File: src/rtl/demorgan_sweep_ctrl.sv
// Sweep sequencer and self-checker for the De Morgan gate datapath: walks every
// input vector in ascending order, waits SETTLE cycles, then checks NAND/NOR outputs.
module demorgan_sweep_ctrl #(
    parameter int N_IN   = 2,
    parameter int SETTLE = 1
) (
    input  logic            clk,
    input  logic            rst_n,
    input  logic            start,
    input  logic            abort,
    output logic [N_IN-1:0] vec_out,
    input  logic            dut_nand,
    input  logic            dut_nor,
    output logic            busy,
    output logic            done,
    output logic            pass,
    output logic [N_IN:0]   err_count,
    output logic [N_IN-1:0] fail_vec,
    output logic            fail_seen
);

    typedef enum logic [1:0] {IDLE, WAIT, CHECK, DONE} state_t;

    localparam logic [7:0]      SETTLE_C = 8'(SETTLE);
    localparam logic [N_IN-1:0] VEC_MAX  = '1;
    localparam logic [N_IN:0]   ERR_MAX  = (N_IN+1)'(1) << N_IN;

    state_t          state_q, state_d;
    logic [N_IN-1:0] vec_q, vec_d;
    logic [7:0]      cnt_q, cnt_d;
    logic [N_IN:0]   err_q, err_d;
    logic [N_IN-1:0] fvec_q, fvec_d;
    logic            fseen_q, fseen_d;
    logic            pass_q, pass_d;
    logic            mismatch;

    // Expected values span all N_IN bits: N-input NAND and NOR.
    assign mismatch = (dut_nand != ~(&vec_q)) | (dut_nor != ~(|vec_q));

    always_comb begin
        state_d = state_q;
        vec_d   = vec_q;
        cnt_d   = cnt_q;
        err_d   = err_q;
        fvec_d  = fvec_q;
        fseen_d = fseen_q;
        pass_d  = pass_q;

        if (abort && state_q != IDLE) begin
            // Abort keeps the partial error record for post-mortem inspection.
            state_d = IDLE;
            vec_d   = '0;
            pass_d  = 1'b0;
        end else begin
            case (state_q)
                IDLE: begin
                    if (start && !abort) begin
                        state_d = WAIT;
                        vec_d   = '0;
                        cnt_d   = SETTLE_C;
                        err_d   = '0;
                        fvec_d  = '0;
                        fseen_d = 1'b0;
                        pass_d  = 1'b0;
                    end
                end
                WAIT: begin
                    cnt_d = cnt_q - 8'd1;
                    if (cnt_q <= 8'd1) begin
                        state_d = CHECK;
                    end
                end
                CHECK: begin
                    if (mismatch) begin
                        if (err_q != ERR_MAX) begin
                            err_d = err_q + (N_IN+1)'(1);
                        end
                        if (!fseen_q) begin
                            fvec_d  = vec_q;
                            fseen_d = 1'b1;
                        end
                    end
                    if (vec_q == VEC_MAX) begin
                        state_d = DONE;
                    end else begin
                        vec_d   = vec_q + N_IN'(1);
                        cnt_d   = SETTLE_C;
                        state_d = WAIT;
                    end
                end
                DONE: begin
                    pass_d  = (err_q == '0);
                    state_d = IDLE;
                end
                default: state_d = IDLE;
            endcase
        end
    end

    always_ff @(posedge clk or negedge rst_n) begin
        if (!rst_n) begin
            state_q <= IDLE;
            vec_q   <= '0;
            cnt_q   <= '0;
            err_q   <= '0;
            fvec_q  <= '0;
            fseen_q <= 1'b0;
            pass_q  <= 1'b0;
        end else begin
            state_q <= state_d;
            vec_q   <= vec_d;
            cnt_q   <= cnt_d;
            err_q   <= err_d;
            fvec_q  <= fvec_d;
            fseen_q <= fseen_d;
            pass_q  <= pass_d;
        end
    end

    assign vec_out   = vec_q;
    assign busy      = (state_q == WAIT) || (state_q == CHECK);
    assign done      = (state_q == DONE);
    assign pass      = pass_q;
    assign err_count = err_q;
    assign fail_vec  = fvec_q;
    assign fail_seen = fseen_q;

endmodule

File: config.mk
export PLATFORM = ihp-sg13g2
export DESIGN_NAME = demorgan_sweep_ctrl
export DESIGN_NICKNAME = d
export VERILOG_FILES = /design/src/rtl/demorgan_sweep_ctrl.sv
export SDC_FILE = /design/constraint.sdc
export NUM_CORES = 1
export LEC_CHECK = 0
export ABC_AREA = 1
export BUFFER_PORTS_ARGS = -buffer_cell sg13g2_buf_2
export CAP_MARGIN = 5
export CELL_PAD_IN_SITES_DETAIL_PLACEMENT = 0
export CELL_PAD_IN_SITES_GLOBAL_PLACEMENT = 1
export CORE_ASPECT_RATIO = 1.2
export CORE_MARGIN = 20
export CORE_UTILIZATION = 40
export DETAILED_ROUTE_END_ITERATION = 12
export GPL_ROUTABILITY_DRIVEN = 0
export PLACE_DENSITY_LB_ADDON = 0.15
export SLEW_MARGIN = 20
export SYNTH_ARGS = -nofsm -noshare
export SYNTH_HDL_FRONTEND = slang
export SYNTH_SLANG_ARGS = --single-unit
export TNS_END_PERCENT = 1
File: constraint.sdc
create_clock -name clk -period 1.57 [get_ports clk]
set_clock_uncertainty 0.15 [all_clocks]
set_input_delay 0 -clock clk [delete_from_list [all_inputs] [get_ports clk]]
set_output_delay 0 -clock clk [all_outputs]
set_load 0.02 [all_outputs]
Word level (Yosys, flattened, before mapping)
Index checks and enable logic that the tools add are counted.
{"block": "totals", "register_bits": 19, "inputBits": 6, "out_inout_bits": 11, "word_cells": 74}
{"block": "classes", "n_addsub": 3, "order_cmp": 1, "eq_ne": 15, "mux": 24, "n_bitwise": 4, "n_reduce_logical": 20}
{"cell": "8-bit case mux with 3 select lines", "count": 1}
{"cell": "2-bit 2-to-1 mux", "count": 9}
{"cell": "8-bit 2-to-1 mux", "count": 2}
{"cell": "3-bit inequality test, second input constant", "count": 4}
{"cell": "2-bit inequality test, second input constant", "count": 5}
{"cell": "5-bit AND reduction", "count": 2}
{"cell": "3-bit 2-to-1 mux", "count": 3}
{"cell": "3-bit nonzero test", "count": 3}
{"cell": "8-bit by 1-bit less-or-equal comparator with 1-bit output, second input constant", "count": 1}
{"cell": "2-bit case mux with 2 select lines", "count": 2}
{"cell": "2-bit case mux with 4 select lines", "count": 1}
{"cell": "4-bit AND reduction", "count": 2}
{"cell": "8-bit by 1-bit subtractor with 8-bit output, second input constant", "count": 1}
{"cell": "2-bit equality test, second input constant", "count": 3}
{"cell": "3-bit case mux with 2 select lines", "count": 1}
{"cell": "2-bit AND reduction", "count": 3}
{"cell": "1-bit case mux with 2 select lines", "count": 2}
{"cell": "2-bit nonzero test", "count": 2}
{"cell": "3-bit by 1-bit adder with 3-bit output, second input constant", "count": 1}
{"cell": "3-bit zero test", "count": 1}
{"cell": "1-bit 2-to-1 mux", "count": 3}
{"cell": "1-bit NOT", "count": 3}
{"cell": "3-bit AND reduction", "count": 1}
{"cell": "2-bit by 1-bit adder with 2-bit output, second input constant", "count": 1}
{"cell": "8 further kinds", "count": 10}

Logic depth before layout (Yosys ltp)
Gate-level depths: netlist of the first run.
{"block": "logic_depth", "ltp_word": 6, "depth_mapped": 10, "ltp_nobuf": 8}

Worst setup path before layout of the first run
No wires, ideal clock.
{"block": "synth_timing", "kind": "reg2reg", "from": "register vec_q[1] (netlist: vec_out[1])", "to": "register cnt_q[7]", "setup_time_ps": 119, "t_arrival_ps": 785, "t_required_ps": 1301, "path_slack_ps": 516, "path_stages_with_launch": 10, "path_buffers": 1, "period_less_slack_ps": 1054, "path_cell_list": "dfrbpq_1 > nand2_1 > inv_1 > nand2_1 > nand2_2 > nor3_2 > buf_8 > nand2_2 > nor2_2 > nor2_1"}
{"block": "synth_via", "elab_chain_len": 3}
{"item": "start, declared", "line_no": "29", "text": "logic [N_IN-1:0] vec_q, vec_d;"}
{"item": "start signal, assigned", "line_no": "111", "text": "vec_q <= vec_d;"}
{"item": "2-bit equality test", "line_no": "83", "text": "if (vec_q == VEC_MAX) begin"}
{"item": "2-bit inequality test (no line)"}
{"item": "4-bit AND reduction (no line)"}
{"item": "end signal, assigned", "line_no": "112", "text": "cnt_q <= cnt_d;"}
{"item": "end, declared", "line_no": "30", "text": "logic [7:0] cnt_q, cnt_d;"}
Every way passes these cells.
A chain may end at the register's enable or synchronous reset.

Worst setup path after layout of the first run
{"block": "layout_timing", "from": "register state_q[1]", "to": "register err_q[2] (netlist: err_count[2])"}
{"block": "layout_via", "elab_chain_len": 4, "elab_cells_between_ends": 11, "cone_classes": "eq/ne (4); mux (1); bitwise (1); reduce/logical (5)"}
{"item": "start, declared", "line_no": "28", "text": "state_t state_q, state_d;"}
{"item": "start signal, assigned", "line_no": "110", "text": "state_q <= state_d;"}
{"item": "parallel branches: the longest is 4 deep, another holds 5-bit AND reduction"}
{"item": "end signal, assigned", "line_no": "113", "text": "err_q <= err_d;"}
{"item": "end, declared", "line_no": "31", "text": "logic [N_IN:0] err_q, err_d;"}
Several ways; the timed one is not identified.

==> flow_metrics.py, run 1 <==
metrics = {
    "sta": {
        "hold_viol_final": 0,
        "rsz0062_at_grt": "no",
        "worst_pin_slew_ns": 0.3330,
        "slew_headroom_pct": 86.72,
        "period_share_pct": 87.09,
        "setup_viol": 0,
        "timing.fmax_ghz": 0.7314,
        "fin_crit_ns": 1.367,
        "drv_fanout": 0,
        "fin_tns_setup_ns": 0,
        "drv_slew": 0,
    },
    "min_path": {
        "min_from": "start",
        "min_to": "state_q[0]",
        "hold_path.class": "input port to register",
        "worstHoldPathCells": 5,
    },
    "pwr": {
        "power.total_mw": 1.771,
        "swShare_pct": 33.06,
        "total_leakage_power_nw": 157.4,
        "combPwrFrac_pct": 34.9,
        "clockPowerShare_pct": 12.9,
        "switchingPower_mw": 0.5855,
        "powerDensity_mw_per_mm2": 785.8,
        "pwr-share-seq_pct": 52.2,
        "internal_power_mw": 1.185,
        "ir_drop_v": 0.007708,
    },
    "critical_path": {
        "cp-end-kind": "register",
        "path_class": "register to register",
        "r2r_end": "err_count[2]",
        "path_delay_family": "simple AND/OR/NAND/NOR gates",
        "path_max_fanout": 8,
        "critical_path_buf_inv_count": 0,
        "cp_slowest_cell": "nand3_1",
        "r2r_setup_slack_ns": 0.20,
        "crit_chain": "nand2_2 -> a21oi_1 -> nand3_1 -> nand3_1 -> nand2_1 -> nand2_1",
        "ff2ff_path_depth": 6,
        "cp.arrival_ns": 1.29,
        "critPathLaunchType": "register",
        "slowest_delay_ns": 0.31,
        "reg2reg_from": "state_q[1]",
        "required_ns": 1.49,
    },
    "logic_synthesis": {
        "synth_fp_nets": 152,
        "ys_types": 21,
        "ys_seq_area_share_pct": 45.84,
        "yosysWarnings": 1,
        "syn-cell-area_sq_mm": 0.002030,
        "syn_inst": 146,
        "synth_seq_cells": 19,
        "syn_avg_cell_area_sq_um": 13.91,
    },
    "detailed_routing": {
        "finalWirelength_um": 3481,
        "drtIter0Drc": 29,
        "drc": 0,
        "vias_per_cell": 5.667,
        "vias": 969,
        "wl_per_cell_um": 20.36,
        "ant_nets": 0,
        "drt_pass1_iterations": 4,
    },
    "clocking": {
        "cts_tree": "built",
        "clk_path_buf_depth": 2,
        "cts_resized": 0,
        "h-tree-depth": 2,
        "cts-root-buf": "buf_4",
        "clock_latency_ns": 0.19,
        "cts.sinks": 19,
        "cts.clk_slew.worst_paths_ns": 0.04,
        "numCtsBuffers": 5,
    },
    "floorplanning": {
        "die_w_um": 105.0,
        "ioPinCount": 17,
        "die_h_um": 118.0,
        "dieArea_sq_mm": 0.01240,
        "coreArea_sq_mm": 0.004654,
        "nWellTaps": 0,
        "start_util_pct": 43.63,
        "rows": 19,
    },
    "global_routing": {
        "grt_pass1_wl_um": 5716,
        "grt_max_degree": 9,
        "grt.total_usage_pct": 4.239,
        "antenna_found_initial": 0,
        "overflow": 0,
        "grt_pass1_vias": 991,
    },
    "cells_and_area": {
        "antenna_cells": 0,
        "drive_gt1_share_pct": 21.05,
        "area_growth_pct": 10.99,
        "regArea_sq_um": 930.8,
        "nets": 178,
        "multi_input_comb_area_sq_um": 921.7,
        "final_cells": 171,
        "fillerInstances": 290,
        "fin_area_sq_mm": 0.002253,
    },
    "place": {
        "dp_hpwl_um": 2746,
        "dpl-instance-area_sq_mm": 0.002143,
        "dpl.cell_count": 163,
        "portBuffers": 16,
    },
    "run": {
        "cap_violations": 0,
    },
    "run_status": {
        "status": "completed",
    },
}
## cell usage in the layout (no fill, tap or decap), types with 5 or more instances in the layout
| master | instances |
|---|---|
| a21oi_1 | 8 |
| buf_2 | 16 |
| buf_4 | 5 |
| dfrbpq_1 | 19 |
| inv_1 | 17 |
| nand2_1 | 36 |
| nand2_2 | 6 |
| nand3_1 | 8 |
| nand4_1 | 5 |
| nor2_1 | 12 |
| o21ai_1 | 11 |
## area by class of cell
cell class	instances	share of cell area [%]
multi-input combinational	104	40.90
inverter	20	5.153
clock buffer	5	3.221
clock inverter	1	0.2415
sequential	19	41.30
timing repair buffer	22	9.179
## worst max path at each step
stage / from / to / slack, ns / cells past startpoint
2_1_floorplan: vec_out[1] / cnt_q[7] / 0.52 / 9
3_3_place_gp: state_q[1] / err_count[1] / 0.24 / 6
3_5_place_dp: state_q[1] / err_count[1] / 0.20 / 6
4_1_cts: state_q[1] / err_count[1] / 0.19 / 6
5_1_grt: state_q[1] / fail_seen / 0.08 / 6
6_report: state_q[1] / err_count[2] / 0.20 / 6
## cell usage after synthesis (all sizes together)
master	n	area, sq um
nand2	42	326.6
inv	20	116.1
dfrbpq	19	930.8
nor2	16	130.6
o21ai	11	99.79
a21oi	8	72.58
nand3	8	72.58
nand4	5	54.43
xnor2	4	58.06
buf	3	61.69
nor3	3	34.47
and2	2	18.14
nand2b	2	18.14
nand3b	1	12.70
nor4	1	10.89
or3	1	12.70
## cells by family (layout without fill, tap and decap cells)
group / count (synthesis) / count (layout) / share of synthesized area (%)
AND/OR/NAND/NOR: 81 / 81 / 34.05
XOR/XNOR: 4 / 4 / 2.860
flip-flops: 19 / 19 / 45.84
AO/OA/AOI/OAI: 19 / 19 / 8.490
buffers and inverters: 23 / 48 / 8.758
## routing by layer
metal   track usage [%]  routed length, um  up-vias
Metal1                -                  -      536
Metal2            10.25               1774      418
Metal3            7.064               1657       15
Metal4                0                 49        0
Metal5                0                  0        -
## registers in the layout (all words and copies together) (netlist names)
signal,count
pass,1
fail_vec,2
state_q,2
fail_seen,1
cnt_q,8
err_count,3
vec_out,2
## through the flow
step	setup slack (ns)	hold slack (ns)	util, %
CTS	0.1906	0.04818	48.42
global route	0.08304	0.07673	48.42
global placement	0.2411	0.05028	46.04
floorplan	0.5162	-0.05299	-
finish	0.2027	0.05460	48.42
detailed placement	0.2034	0.05650	46.04
## power by group through the flow
stage | clock, mW | combinational, mW | sequential, mW
6_report | 0.228 | 0.618 | 0.925
3_3_place_gp | 0 | 0.610 | 0.931
3_5_place_dp | 0 | 0.621 | 0.933
4_1_cts | 0.237 | 0.626 | 0.926
5_1_grt | 0.258 | 0.702 | 0.937
2_1_floorplan | 0 | 0.486 | 0.933
## worst reg2reg max path, stage delays in order (launching register included)
cell and delay (ns):
dfrbpq_1 0.28, nand2_2 0.18, a21oi_1 0.10, nand3_1 0.31
nand3_1 0.13, nand2_1 0.07, nand2_1 0.04
## repair_timing
item / CTS / global route
hold buffers: 2 / 0
setup buffers: 0 / 0
hold endpoints to repair: 8 / 0
setup endpoints to repair: 0 / 0
(Power assumes the default switching activity.)
==> run 2, diff against run 1 <==
- SETUP_SLACK_MARGIN: default -> 0.4
==> run 2 against run 1 <==
- first-iteration DRC count down 14%
- sequential share of layout area down 1.4 points
- via count increased by 2.6%
- critical path type unchanged
- critical endpoint is now cnt_q[6]
==> flow_metrics.py, run 2 (synthesized netlist as in run 1, its figures left out) <==
metrics = {
    "run_status": {
        "status": "completed",
    },
    "sta": {
        "fin_crit_ns": 1.103,
        "hold_viol_final": 0,
        "worst_pin_slew_ns": 0.2402,
        "drv_slew": 0,
        "drv_fanout": 0,
        "fin_tns_setup_ns": 0,
        "timing.fmax_ghz": 0.9064,
        "period_share_pct": 70.28,
        "slew_headroom_pct": 90.42,
        "rsz0062_at_grt": "yes",
        "setup_viol": 0,
    },
    "clocking": {
        "clk_path_buf_depth": 2,
        "clock_latency_ns": 0.19,
        "h-tree-depth": 2,
        "cts.clk_slew.worst_paths_ns": 0.04,
        "cts_tree": "built",
        "numCtsBuffers": 5,
        "cts-root-buf": "buf_4",
        "cts.sinks": 19,
    },
    "floorplanning": {
        "rows": 19,
        "die_w_um": 105.0,
        "dieArea_sq_mm": 0.01240,
        "ioPinCount": 17,
        "coreArea_sq_mm": 0.004654,
        "die_h_um": 118.0,
        "start_util_pct": 43.63,
        "nWellTaps": 0,
    },
    "cells_and_area": {
        "mostFrequentLayoutCell": "nand2_1",
        "fillerInstances": 291,
        "final_cells": 180,
        "drive_gt1_share_pct": 26.11,
        "largest_register": "cnt_q",
        "largest_register_ffs": 8,
        "area_growth_pct": 15.64,
        "mostFrequentLayoutCells": "35 x nand2_1, 19 x buf_2, 17 x inv_1",
        "antenna_cells": 0,
        "nets": 187,
        "final_core_util_pct": 50.45,
    },
    "critical_path": {
        "cp-end-kind": "register",
        "cp.arrival_ns": 1.03,
        "path_class": "register to register",
        "path_max_fanout": 5,
        "required_ns": 1.49,
        "critPathLaunchType": "register",
    },
    "detailed_routing": {
        "wl_per_cell_um": 19.89,
        "vias_per_cell": 5.522,
        "vias": 994,
        "drtIter0Drc": 25,
        "drt_pass1_iterations": 4,
        "ant_nets": 0,
        "drc": 0,
        "finalWirelength_um": 3581,
    },
    "global_routing": {
        "overflow": 0,
        "grt_pass1_wl_um": 5911,
        "grt_pass1_vias": 1017,
        "grt_max_degree": 9,
        "grt.total_usage_pct": 4.366,
        "antenna_found_initial": 0,
    },
    "run": {
        "cap_violations": 0,
    },
    "pwr": {
        "clockPowerShare_pct": 12.5,
        "swShare_pct": 32.98,
        "combPwrFrac_pct": 36.9,
        "switchingPower_mw": 0.6042,
        "internal_power_mw": 1.228,
        "ir_drop_v": 0.007985,
        "powerDensity_mw_per_mm2": 780.4,
        "power.total_mw": 1.832,
        "pwr-share-seq_pct": 50.6,
        "total_leakage_power_nw": 151.9,
    },
    "place": {
        "dp_hpwl_um": 2746,
        "portBuffers": 16,
        "dpl.cell_count": 163,
    },
    "min_path": {
        "hold_path.class": "input port to register",
    },
}
## run 2: metrics by stage
stage,cell area [sq um],hold slack [ns],worst slack [ns]
after global placement,2143,0.05028,0.2411
after global routing,2348,0.02553,0.3433
after detailed placement,2143,0.05650,0.2034
after floorplan,2030,-0.05299,0.5162
final,2348,0.008773,0.4667
after CTS,2319,0.01524,0.4046
## run 2: critical path, stage by stage (launching register included)
cell      delay, ns
dfrbpq_2       0.22
nor2_2         0.06
o21ai_1        0.08
nand2_2        0.10
nor3_2         0.12
buf_2          0.13
nand2_2        0.04
nand2_1        0.04
nand2_1        0.05
## run 2: area by class of cell
cell class | count | area (sq um) | area share (%)
inverter | 20 | 116.1 | 4.946
clock buffer | 5 | 72.58 | 3.091
multi-input combinational | 104 | 932.6 | 39.72
timing repair buffer | 31 | 283.0 | 12.06
clock inverter | 1 | 5.443 | 0.2318
sequential | 19 | 938.0 | 39.95
## run 2: worst paths after layout
check / endpoint / from / slack, ns / depth (start not counted)
max reg2reg: cnt_q[6] / state_q[0] / 0.47 / 8
min reg2reg: fail_vec[1] / fail_vec[1] / 0.15 / 2
max in group asynchronous: cnt_q[2] / rst_n / 0.74 / 3
min in group asynchronous: err_count[1] / rst_n / 0.22 / 2
min: state_q[0] / abort / 0.009 / 4
max: cnt_q[6] / state_q[0] / 0.47 / 8
## run 2: power groups by stage
stage,clock network [mW],registers [mW],logic (mW)
2_1_floorplan,0,0.933,0.486
3_3_place_gp,0,0.931,0.610
3_5_place_dp,0,0.933,0.621
4_1_cts,0.237,0.926,0.669
5_1_grt,0.258,0.940,0.762
6_report,0.229,0.927,0.676
## run 2: what timing repair did
action / in CTS / in global routing
pin swaps: 2 / 2
hold buffers: 2 / 0
gates resized for setup: 5 / 4
endpoints found under the hold margin: 10 / 0
setup buffers: 6 / 3
endpoints found under the setup margin: 15 / 14
gates cloned: 0 / 0
## run 2: per-layer routing
metal | vias to the layer above | wire, um | track usage [%]
Metal5 | - | 0 | 0
Metal1 | 550 | - | -
Metal2 | 430 | 1862 | 10.65
Metal3 | 14 | 1663 | 7.213
Metal4 | 0 | 55 | 0
==> run 3, diff against run 2 <==
- CORE_UTILIZATION: 40 -> 39
- clock period: 1.57 -> 1 ns (I/O delays scaled with it)
==> run 3 against run 2 <==
- the run now ends with hold timing, setup timing unresolved
- wire length rose by 10%
- clock power rose by 72%
- sequential power rose by 54%
- global-route usage rose by 0.46 points
- sequential share of layout area fell by 6.1 points
- first-iteration DRC count rose by 56%
- cell area rose by 19%
- combinational power rose by 120%
- final cell count rose by 19%
- non-clock buffer count rose by 33
- die area rose by 1.6%
- via count rose by 8.9%
==> flow_metrics.py, run 3 (synthesized netlist as in run 1, its figures left out) <==
metrics = {
    "critical_path": {
        "crit_top_cell": "o21ai_1",
        "crit_chain": "nor2_2 -> o21ai_1 -> nand2_2 -> nor3_2 -> buf_8 -> buf_8 -> o21ai_1 -> o21ai_1",
        "r2r_end": "cnt_q[0]",
        "path_max_fanout": 8,
        "critPathLaunchType": "register",
        "ff2ff_path_depth": 8,
        "r2r_setup_slack_ns": -0.08,
        "required_ns": 0.92,
        "slowest_delay_ns": 0.22,
        "cp_slowest_cell": "dfrbpq_2",
        "reg2reg_from": "state_q[0]",
        "cp-end-kind": "register",
        "path_class": "register to register",
        "cp.arrival_ns": 1.00,
        "path_delay_family": "simple AND/OR/NAND/NOR gates",
        "critical_path_buf_inv_count": 2,
    },
    "clocking": {
        "cts_tree": "built",
        "cts-root-buf": "buf_4",
        "numCtsBuffers": 5,
        "clk_path_buf_depth": 2,
        "h-tree-depth": 2,
        "clock_latency_ns": 0.19,
        "cts.sinks": 19,
        "cts.clk_slew.worst_paths_ns": 0.04,
    },
    "detailed_routing": {
        "metal2_length_um": 2498,
        "wl_metal4_um": 74,
        "vias": 1082,
        "drc": 0,
        "wl_per_cell_um": 18.33,
        "ant_nets": 0,
        "drtIter0Drc": 39,
        "drt_pass1_iterations": 4,
        "finalWirelength_um": 3941,
        "vias_per_cell": 5.033,
        "metal3WireLength_um": 1369,
    },
    "sta": {
        "setup_viol": 17,
        "drv_slew": 0,
        "timing.fmax_ghz": 0.9219,
        "hold_viol_final": 5,
        "hold_ws_ns": -0.1283,
        "worst_pin_slew_ns": 0.2323,
        "fin_crit_ns": 1.085,
        "rsz0062_at_grt": "yes",
        "setup_ws_ns": -0.08473,
        "period_share_pct": 108.5,
        "drv_fanout": 0,
        "slew_headroom_pct": 90.74,
    },
    "run_status": {
        "status": "finished, violations left",
        "violations": "hold timing, setup timing",
    },
    "global_routing": {
        "overflow": 0,
        "grt_util_metal2_pct": 13.62,
        "grt_max_degree": 9,
        "use_metal4_pct": 0,
        "grt_busiest_layer": "Metal2",
        "grt.total_usage_pct": 4.826,
        "grtUsagemetal3_pct": 6.579,
        "grt_pass1_wl_um": 6537,
        "grt_pass1_vias": 1113,
        "antenna_found_initial": 0,
    },
    "place": {
        "dpl-instance-area_sq_mm": 0.002498,
        "portBuffers": 16,
        "dpl.cell_count": 205,
        "dp_hpwl_um": 3124,
        "post-place-ws_ns": -0.1293,
    },
    "pwr": {
        "switchingPower_mw": 1.088,
        "power.total_mw": 3.337,
        "pwr-share-seq_pct": 43.0,
        "internal_power_mw": 2.248,
        "powerDensity_mw_per_mm2": 1196,
        "combPwrFrac_pct": 45.2,
        "total_leakage_power_nw": 149.3,
        "ir_drop_v": 0.008014,
        "swShare_pct": 32.62,
        "clockPowerShare_pct": 11.8,
    },
    "cells_and_area": {
        "largest_register": "cnt_q",
        "mostFrequentLayoutCell": "buf_1",
        "largest_register_ffs": 8,
        "fillerInstances": 296,
        "drive_gt1_share_pct": 32.56,
        "nets": 220,
        "antenna_cells": 0,
        "multi_input_comb_area_sq_um": 983.4,
        "regArea_sq_um": 945.3,
        "area_growth_pct": 37.44,
        "final_cells": 215,
        "fin_area_sq_mm": 0.002791,
        "mostFrequentLayoutCells": "38 x buf_1, 28 x nand2_1, 19 x buf_2",
    },
    "floorplanning": {
        "dieArea_sq_mm": 0.01260,
        "start_util_pct": 41.14,
        "ioPinCount": 17,
        "coreArea_sq_mm": 0.004935,
        "die_w_um": 105.9,
        "rows": 20,
        "die_h_um": 119.0,
        "nWellTaps": 0,
    },
    "min_path": {
        "hold_path.class": "input port to asynchronous set/reset pin",
    },
    "run": {
        "cap_violations": 0,
    },
}
run 3: cell types whose count changed in the layout (fill, tap and decap cells not counted), moves of 2 or more:
cell	previous run	this run
buf_8	0	8
a21oi_2	0	2
buf_1	9	38
dfrbpq_2	4	8
a21oi_1	8	6
dfrbpq_1	15	11
nand2_2	7	14
nand2_1	35	28
run 3: final cells by class:
class	count	area share (%)
inverters	20	4.746
clock inverters	1	0.1951
repair buffers	64	22.82
clock buffers	7	3.121
multi-input cells	104	35.24
flip-flops and latches	19	33.88
run 3: worst max path at each step:
| stage | from | end | slack, ns | cells past startpoint |
|---|---|---|---|---|
| 2_1_floorplan | state_q[1] | cnt_q[7] | -0.03 | 9 |
| 3_3_place_gp | state_q[0] | state_q[1] | -0.10 | 7 |
| 6_report | state_q[0] | cnt_q[0] | -0.08 | 8 |
| 4_1_cts | state_q[1] | cnt_q[0] | -0.08 | 8 |
| 3_5_place_dp | state_q[0] | state_q[1] | -0.13 | 7 |
| 5_1_grt | state_q[0] | cnt_q[0] | -0.16 | 8 |
run 3: metal layers:
| metal | part of all wire, % | up-vias |
|---|---|---|
| Metal5 | 0 | - |
| Metal4 | 1.9 | 0 |
| Metal3 | 35 | 14 |
| Metal2 | 63 | 450 |
| Metal1 | - | 618 |
run 3: power by group through the flow:
stage	combinational [mW]	sequential [mW]	clock, mW
finish	1.51	1.43	0.394
global route	1.67	1.45	0.443
CTS	1.48	1.43	0.409
detailed placement	1.34	1.43	0
global placement	1.33	1.43	0
floorplan	0.764	1.47	0
run 3: per-stage QoR:
step | util [%] | setup TNS, ns
final | 56.54 | -0.7888
after global placement | 50.63 | -1.335
after detailed placement | 50.63 | -1.498
after floorplan | - | -0.1485
after CTS | 56.03 | -0.8320
after global routing | 56.54 | -2.118
run 3: timing repair:
item | in CTS | in global routing
gates cloned | 0 | 0
endpoints found under the setup margin | 30 | 30
resized for setup | 26 | 8
setup buffers | 2 | 0
hold endpoints to repair | 5 | 5
pin swaps | 5 | 5
